### config.mk
export PLATFORM = asap7
export DESIGN_NAME = imem_fetch_port_flat
export DESIGN_NICKNAME = d
export VERILOG_FILES = /design/src/rtl/imem_fetch_port_pkg.sv /design/src/rtl/imem_fetch_port_if.sv /design/src/rtl/imem_fetch_port_addr_chk.sv /design/src/rtl/imem_fetch_port.sv /design/src/flat_wrapper.sv
export SDC_FILE = /design/constraint.sdc
export NUM_CORES = 1
export LEC_CHECK = 0
export BUFFER_PORTS_ARGS = -buffer_cell BUFx2_ASAP7_75t_R
export CAP_MARGIN = 20
export CORE_ASPECT_RATIO = 2
export CORE_MARGIN = 1.2
export CORE_UTILIZATION = 57
export CORNER = BC
export CTS_CLUSTER_SIZE = 12
export DETAILED_ROUTE_END_ITERATION = 16
export PLACE_DENSITY = 0.88
export SYNTH_ARGS = -nofsm -noshare
export SYNTH_HDL_FRONTEND = slang
export SYNTH_SLANG_ARGS = --single-unit
### constraint.sdc
# times in ps, capacitances in fF
create_clock -name clk -period 412 [get_ports clk]
set_input_delay 103 -clock clk [delete_from_list [all_inputs] [get_ports clk]]
set_output_delay 103 -clock clk [all_outputs]
set_load 0.5 [all_outputs]
### src/rtl/imem_fetch_port_pkg.sv
// Shared constants and types for the instruction-memory fetch responder.
package imem_fetch_port_pkg;

   localparam logic [31:0] NOP   = 32'h0000_0013;
   localparam int          PKT_W = 64;

   typedef enum logic [1:0] {
      IDLE  = 2'd0,
      BEAT0 = 2'd1,
      BEAT1 = 2'd2,
      RESP  = 2'd3
   } state_e;

   // Packet returned when no ROM word is valid in a slot.
   function automatic logic [PKT_W-1:0] nop_pkt();
      return {NOP, NOP};
   endfunction

endpackage

### src/rtl/imem_fetch_port_if.sv
// Fetch request/response handshake between the fetch stage (master) and
// the instruction-memory responder (slave).
interface imem_fetch_port_if
   import imem_fetch_port_pkg::*;
#(
   parameter int ADDR_W = 32
) ();

   logic              req_valid;
   logic              req_ready;
   logic [ADDR_W-1:0] req_addr;
   logic              rsp_valid;
   logic              rsp_ready;
   logic [ADDR_W-1:0] rsp_addr;
   logic [PKT_W-1:0]  rsp_inst;
   logic [1:0]        rsp_slot_valid;
   logic              rsp_err;

   modport master (
      output req_valid, req_addr, rsp_ready,
      input  req_ready, rsp_valid, rsp_addr, rsp_inst, rsp_slot_valid, rsp_err
   );

   modport slave (
      input  req_valid, req_addr, rsp_ready,
      output req_ready, rsp_valid, rsp_addr, rsp_inst, rsp_slot_valid, rsp_err
   );

endinterface

### src/rtl/imem_fetch_port_addr_chk.sv
// Combinational request address decode: ROM word index, range/alignment
// error and "last ROM word" flag.
module imem_addr_chk #(
   parameter int              ADDR_W    = 32,
   parameter int              MEM_WORDS = 4096,
   parameter int              ROM_AW    = 12,
   parameter logic [ADDR_W-1:0] BASE_ADDR = '0
) (
   input  logic [ADDR_W-1:0] addr,
   output logic [ROM_AW-1:0] word,
   output logic              bad,
   output logic              last
);

   localparam logic [ADDR_W-1:0] DEPTH     = ADDR_W'(MEM_WORDS);
   localparam logic [ADDR_W-1:0] LAST_WORD = ADDR_W'(MEM_WORDS - 1);

   logic [ADDR_W-1:0] off;
   logic [ADDR_W-1:0] word_full;

   assign off       = addr - BASE_ADDR;
   assign word_full = off >> 2;

   // The full-width word index is compared so that addresses far beyond the
   // ROM are not aliased back into range by truncation.
   assign bad  = (addr[1:0] != 2'b00) || (addr < BASE_ADDR) || (word_full >= DEPTH);
   assign last = (word_full == LAST_WORD);
   assign word = word_full[ROM_AW-1:0];

endmodule

### src/rtl/imem_fetch_port.sv
// Instruction-memory responder: reads two consecutive ROM words per fetch
// request and returns them as one {inst1, inst0} packet.
module imem_fetch_port
   import imem_fetch_port_pkg::*;
#(
   parameter int                ADDR_W    = 32,
   parameter int                MEM_WORDS = 4096,
   parameter logic [ADDR_W-1:0] BASE_ADDR = '0,
   localparam int               ROM_AW    = $clog2(MEM_WORDS)
) (
   input  logic              clk,
   input  logic              reset,
   input  logic              flush,
   imem_fetch_port_if.slave  bus,
   output logic              rom_en,
   output logic [ROM_AW-1:0] rom_addr,
   input  logic [31:0]       rom_data
);

   state_e              state_q, state_d;
   logic [ROM_AW-1:0]   word_q;
   logic                last_q;
   logic [ADDR_W-1:0]   rsp_addr_q;
   logic [PKT_W-1:0]    rsp_inst_q;
   logic [1:0]          slot_q;
   logic                err_q;

   logic [ROM_AW-1:0]   chk_word;
   logic                chk_bad;
   logic                chk_last;
   logic                ready;
   logic                accept;

   imem_addr_chk #(
      .ADDR_W    (ADDR_W),
      .MEM_WORDS (MEM_WORDS),
      .ROM_AW    (ROM_AW),
      .BASE_ADDR (BASE_ADDR)
   ) u_addr_chk (
      .addr (bus.req_addr),
      .word (chk_word),
      .bad  (chk_bad),
      .last (chk_last)
   );

   assign ready  = !flush && (state_q == IDLE || (state_q == RESP && bus.rsp_ready));
   assign accept = bus.req_valid && ready;

   // State register.
   always_ff @(posedge clk or negedge reset) begin
      if (!reset) begin
         state_q <= IDLE;
      end else begin
         // NOTE: sequential state uses non-blocking assignments so every
         // register samples pre-edge values regardless of block ordering.
         state_q <= state_d;
      end
   end

   // Next-state and ROM read control.
   always_comb begin
      // NOTE: every output gets a default first so no path infers a latch.
      state_d  = state_q;
      rom_en   = 1'b0;
      rom_addr = chk_word;
      case (state_q)
         IDLE, RESP: begin
            if (accept) begin
               state_d = chk_bad ? RESP : BEAT0;
               rom_en  = !chk_bad;
            end else if (state_q == RESP && bus.rsp_ready) begin
               state_d = IDLE;
            end
         end
         BEAT0: begin
            if (last_q) begin
               state_d = RESP;
            end else begin
               state_d  = BEAT1;
               rom_en   = 1'b1;
               rom_addr = word_q + 1'b1;
            end
         end
         BEAT1:   state_d = RESP;
         default: state_d = IDLE;
      endcase
      if (flush) state_d = IDLE;
   end

   // Response datapath: cleared at accept, filled as ROM words return.
   always_ff @(posedge clk or negedge reset) begin
      if (!reset) begin
         word_q     <= '0;
         last_q     <= 1'b0;
         rsp_addr_q <= '0;
         rsp_inst_q <= nop_pkt();
         slot_q     <= 2'b00;
         err_q      <= 1'b0;
      end else if (accept) begin
         word_q     <= chk_word;
         last_q     <= chk_last;
         rsp_addr_q <= bus.req_addr;
         rsp_inst_q <= nop_pkt();
         slot_q     <= 2'b00;
         err_q      <= chk_bad;
      end else if (state_q == BEAT0) begin
         rsp_inst_q[31:0] <= rom_data;
         if (last_q) slot_q <= 2'b01;
      end else if (state_q == BEAT1) begin
         rsp_inst_q[63:32] <= rom_data;
         slot_q            <= 2'b11;
      end
   end

   assign bus.req_ready      = ready;
   assign bus.rsp_valid      = (state_q == RESP);
   assign bus.rsp_addr       = rsp_addr_q;
   assign bus.rsp_inst       = rsp_inst_q;
   assign bus.rsp_slot_valid = slot_q;
   assign bus.rsp_err        = err_q;

endmodule

### src/flat_wrapper.sv
// flat-port wrapper written by rule: the top's interface ports become plain ports
module imem_fetch_port_flat import imem_fetch_port_pkg::*;
#(
   parameter int                ADDR_W    = 32,
   parameter int                MEM_WORDS = 4096,
   parameter logic [ADDR_W-1:0] BASE_ADDR = '0,
   localparam int               ROM_AW    = $clog2(MEM_WORDS)
)
  (clk, reset, flush, rom_en, rom_addr, rom_data, bus_req_valid, bus_req_addr, bus_rsp_ready, bus_req_ready, bus_rsp_valid, bus_rsp_addr, bus_rsp_inst, bus_rsp_slot_valid, bus_rsp_err);
  imem_fetch_port_if #(.ADDR_W(ADDR_W)) bus_i ();
  input  logic clk;
  input  logic reset;
  input  logic flush;
  output logic rom_en;
  output logic [ROM_AW-1:0] rom_addr;
  input  logic [31:0] rom_data;
  input wire logic [$bits(bus_i.req_valid)-1:0] bus_req_valid;
  input wire logic [$bits(bus_i.req_addr)-1:0] bus_req_addr;
  input wire logic [$bits(bus_i.rsp_ready)-1:0] bus_rsp_ready;
  output wire logic [$bits(bus_i.req_ready)-1:0] bus_req_ready;
  output wire logic [$bits(bus_i.rsp_valid)-1:0] bus_rsp_valid;
  output wire logic [$bits(bus_i.rsp_addr)-1:0] bus_rsp_addr;
  output wire logic [$bits(bus_i.rsp_inst)-1:0] bus_rsp_inst;
  output wire logic [$bits(bus_i.rsp_slot_valid)-1:0] bus_rsp_slot_valid;
  output wire logic [$bits(bus_i.rsp_err)-1:0] bus_rsp_err;
  assign bus_i.req_valid = bus_req_valid;
  assign bus_i.req_addr = bus_req_addr;
  assign bus_i.rsp_ready = bus_rsp_ready;
  assign bus_req_ready = bus_i.req_ready;
  assign bus_rsp_valid = bus_i.rsp_valid;
  assign bus_rsp_addr = bus_i.rsp_addr;
  assign bus_rsp_inst = bus_i.rsp_inst;
  assign bus_rsp_slot_valid = bus_i.rsp_slot_valid;
  assign bus_rsp_err = bus_i.rsp_err;
  imem_fetch_port #(.ADDR_W(ADDR_W), .MEM_WORDS(MEM_WORDS), .BASE_ADDR(BASE_ADDR)) u_core (.clk(clk), .reset(reset), .flush(flush), .bus(bus_i), .rom_en(rom_en), .rom_addr(rom_addr), .rom_data(rom_data));
endmodule
==> results summary <==
The run finished with clean final reports. At the end of the flow, the number of nets in the layout was between 800 and 900. The worst setup path is of the register to primary output kind. The via count of the first global-routing pass came to 5973. The number of gates given a new drive strength after cts is 0. The share of layout cells above drive strength 1 came out at between 30% and 40%. The congestion estimate from routability-driven global placement came to ~0.59.

The maximum fanout count along the critical path is 16. The source of the critical timing path is u_core.state_q[0]. The total wirelength of the detailed-routed design came out at 1909 um. The worst register-to-register path ends at u_core.bus.rsp_inst[38].

The data arrival time of the critical path is about 260 ps. The maximum root-to-sink buffer count came out at 2. The count of hold-fix buffers inserted at cts came out at 0. The largest net degree at the start of global routing came out at 94. The cell area that synthesis handed to floorplanning was around 74 um^2. The first global-routing pass estimated 3009 um of wire.

The number of I/O pins is between 150 and 200. Yosys attributes the largest share of cell area to DFFASRHQNx1_ASAP7_75t_R 52%, AO21x1_ASAP7_75t_R 12%, OA211x2_ASAP7_75t_R 9.4%, INVx1_ASAP7_75t_R 6.1%, AND3x1_ASAP7_75t_R 4.9%. The total of buffers placed on input and output ports is roughly 180. Following the worst setup path forward leads to its endpoint at rom_en. Setup repair after global routing left no endpoint under its margin. Setup slack on the worst reg-to-reg path comes out at 72 ps. The number of max-capacitance violations reported is 0. The count of antenna diodes in the layout is 0.

The area growth from synthesis to final layout is 26.81%. STA classifies the critical path endpoint as a primary output. The via count is 6193.

The number of buffers created by CTS came out at 9. The least setup slack across all paths after layout came out at about 47 ps. The register bit count reported by yosys is between 100 and 150. The finished layout holds roughly 900 standard cells, fillers aside. The number of instances in the synthesized netlist is ~530. The cell type with the largest total area after synthesis is DFFASRHQNx1_ASAP7_75t_R.

The leakage component of the power is about 39 nW. The clock period minus worst slack is 365.1 ps. The number of setup buffers added after CTS is 0. The pre-CTS worst setup slack came out at just over 70 ps. The worst register-to-register path begins at u_core.state_q[1].

The wire length per cell is 2.102 um. The endpoint required time on the critical path is between 300 and 400 ps. For this run, the top clock speed supported by timing is between 2000 and 3000 MHz. The worst ir drop on vdd is 3.742 mV. Measured along the y axis, the die boundary spans 18.54 um. The total power divided by cell area is ~14000 nW/um^2. The worst path uses about nine tenths of the clock period. For this run, design rule violations remaining after detail routing come to 0. TritonCTS built the clock tree. For this run, the number of Yosys warnings is 1. The final worst clock skew came out at between 2 and 3 ps. The distinct cell type count after synthesis is 29. The placement row count is between 50 and 60. Detailed placement ended at an HPWL of approximately 1400 um. The total area inside the core boundary comes to 127.3 um^2. The tightest hold path in the finished design has a slack of about 48 ps. The portion of synthesized cell area occupied by the leading cell type is a little over half. The total power is around 1.3 mW.

In this run the worst hold path is classified as register to register. For the worst flop-to-flop path, the logic depth is 6. The area enclosed by the die boundary came out at between 150 and 200 um^2. The CTS sink count came out at between 100 and 150. Clock latency on the worst-skew pair, taken at its later pin, is slightly below 50 ps. The effective utilization at floorplan is between 50 and 60%. The count of filler cells inserted in the layout is roughly 670.

The die is about 10 um wide. The vias per cell is between 6 and 7. The leftover overflow at the end of global routing is 0.

The global-route total usage across every layer is 11.95%. The sequential fraction of the synthesis area is 52.05%. The sum of negative setup slack is 0 ps. The count of H-tree levels built during CTS is 3. The final hold violation count is 0. The post-route cell area came out at between 90 and 100 um^2. The number of search-and-repair iterations in the first detailed-routing pass is 4.

For the pin with the worst max-slew slack, the measured transition is around 180 ps. The count of final max-slew check failures is 0. STA classifies the critical path startpoint as a register. The clock input transition at the sequential cells of the worst setup and hold paths is 23 ps. The count of endpoints failing setup in the final report came out at 0. The average cell area after synthesis is ~0.14 um^2. The iteration-0 DRC count of the detailed router came out at between 150 and 200.

The placed standard-cell area came out at roughly 90 um^2. The cell total after placement is about 900. The max-slew headroom at the worst pin came out at roughly 45%.

The residual antenna-violating net count after detailed routing is 0. CTS placed an instance of BUFx4_ASAP7_75t_R at the clock tree root. At the end of the flow the core is filled with cells to between 70% and 80%.
==> critical path, stage by stage (launching register included) <==
cell and delay (ps):
DFFASRHQNx1_ASAP7_75t_R 83, AND2x2_ASAP7_75t_R 34, AO32x1_ASAP7_75t_R 51, NAND2x2_ASAP7_75t_R 20, OAI21x1_ASAP7_75t_R 7, BUFx2_ASAP7_75t_R 16
==> worst min-delay path by stage <==
stage,from,to,cells after the start
2_1_floorplan,u_core.bus.rsp_addr[0],u_core.bus.rsp_addr[0],2
3_3_place_gp,u_core.bus.rsp_addr[14],u_core.bus.rsp_addr[14],2
4_1_cts,u_core.bus.rsp_addr[15],u_core.bus.rsp_addr[15],2
3_5_place_dp,u_core.bus.rsp_addr[15],u_core.bus.rsp_addr[15],2
5_1_grt,u_core.bus.rsp_addr[28],u_core.bus.rsp_addr[28],2
6_report,u_core.bus.rsp_addr[28],u_core.bus.rsp_addr[28],2
==> cell usage in the layout, fill, tap and decap left out <==
cell type and n:
BUFx4_ASAP7_75t_R 9, INVx2_ASAP7_75t_R 2, AO22x1_ASAP7_75t_R 1, AO221x2_ASAP7_75t_R 1
NAND2x2_ASAP7_75t_R 1, NAND2x1_ASAP7_75t_R 7, AND2x2_ASAP7_75t_R 10, AND4x1_ASAP7_75t_R 3
INVx5_ASAP7_75t_R 2, OR4x1_ASAP7_75t_R 10, OR5x1_ASAP7_75t_R 2, BUFx12_ASAP7_75t_R 1
OR3x1_ASAP7_75t_R 6, DFFASRHQNx1_ASAP7_75t_R 102, AOI21x1_ASAP7_75t_R 2, INVx1_ASAP7_75t_R 104
NOR2x1_ASAP7_75t_R 3, OA211x2_ASAP7_75t_R 60, XOR2x2_ASAP7_75t_R 1, XNOR2x2_ASAP7_75t_R 3
BUFx2_ASAP7_75t_R 182, TIEHIx1_ASAP7_75t_R 102, AO32x1_ASAP7_75t_R 2, INVx4_ASAP7_75t_R 1
XNOR2x1_ASAP7_75t_R 2, INVx3_ASAP7_75t_R 1, AND3x1_ASAP7_75t_R 42, AO21x1_ASAP7_75t_R 106
BUFx8_ASAP7_75t_R 1, AO221x1_ASAP7_75t_R 6, OAI21x1_ASAP7_75t_R 4, OA21x2_ASAP7_75t_R 2
BUFx3_ASAP7_75t_R 9
==> logic make-up (layout without fill, tap and decap cells) <==
| family | count (synthesis) | in the layout | share of synthesized area, % |
|---|---|---|---|
| AO/OA/AOI/OAI | 184 | 184 | 25.00 |
| XOR/XNOR | 6 | 6 | 1.335 |
| flip-flops | 102 | 102 | 52.05 |
| buffers and inverters | 149 | 312 | 11.25 |
| AND/OR/NAND/NOR | 84 | 84 | 10.30 |
| other | 1 | 102 | 0.05888 |
==> metal layers <==
layer	routed length [um]	share of wire, %	GRT usage, %
M6	0	0	0
M4	207	11	3.295
M3	1058	55	27.81
M7	0	0	0
M2	525	28	22.22
M5	117	6.1	4.546
==> sequential cells by signal, indices dropped and copies added, names as in the netlist <==
signal,count
u_core.last_q,1
u_core.bus.rsp_addr,21
u_core.bus.rsp_slot_valid,2
u_core.state_q,2
u_core.bus.rsp_err,1
u_core.word_q,11
u_core.bus.rsp_inst,64
==> layout make-up <==
class                           count  area [um^2]  area share [%]
Sequential cell                   102        38.67           41.05
Tie cell                          102        4.461           4.736
Inverter                          106        4.666           4.953
Clock buffer                       11        1.327           1.408
Multi-Input combinational cell    274        27.22           28.90
Timing Repair Buffer              191        14.06           14.92
Clock inverter                      4       0.3645          0.3869
Tap cell                          118        3.441           3.653
==> cells in the mapped netlist <==
| cell type | instances |
|---|---|
| AO21x1_ASAP7_75t_R | 106 |
| TIEHIx1_ASAP7_75t_R | 1 |
| OA211x2_ASAP7_75t_R | 60 |
| BUFx4f_ASAP7_75t_R | 2 |
| INVx1_ASAP7_75t_R | 104 |
| AND2x2_ASAP7_75t_R | 10 |
| OAI21x1_ASAP7_75t_R | 4 |
| OA21x2_ASAP7_75t_R | 2 |
| AND3x1_ASAP7_75t_R | 42 |
| XNOR2x1_ASAP7_75t_R | 2 |
| BUFx2_ASAP7_75t_R | 33 |
| OR5x1_ASAP7_75t_R | 2 |
| BUFx6f_ASAP7_75t_R | 6 |
| INVx2_ASAP7_75t_R | 2 |
| AO221x2_ASAP7_75t_R | 1 |
| AND4x1_ASAP7_75t_R | 3 |
| BUFx3_ASAP7_75t_R | 2 |
| XOR2x2_ASAP7_75t_R | 1 |
| AOI21x1_ASAP7_75t_R | 2 |
| OR4x1_ASAP7_75t_R | 10 |
| OR3x1_ASAP7_75t_R | 6 |
| NAND2x1_ASAP7_75t_R | 7 |
| AO221x1_ASAP7_75t_R | 6 |
| AO32x1_ASAP7_75t_R | 2 |
| XNOR2x2_ASAP7_75t_R | 3 |
| DFFASRHQNx1_ASAP7_75t_R | 102 |
| AO22x1_ASAP7_75t_R | 1 |
| NOR2x1_ASAP7_75t_R | 3 |
| NAND2x2_ASAP7_75t_R | 1 |
==> report_power, final <==
group	switching, mW	internal [mW]	leakage (nW)
logic	0.243	0.305	26.1
clock network	0.125	0.0866	1.34
registers	0.0520	0.494	11.9
total	0.420	0.886	39.4
Power figures use the tool's default switching activity.
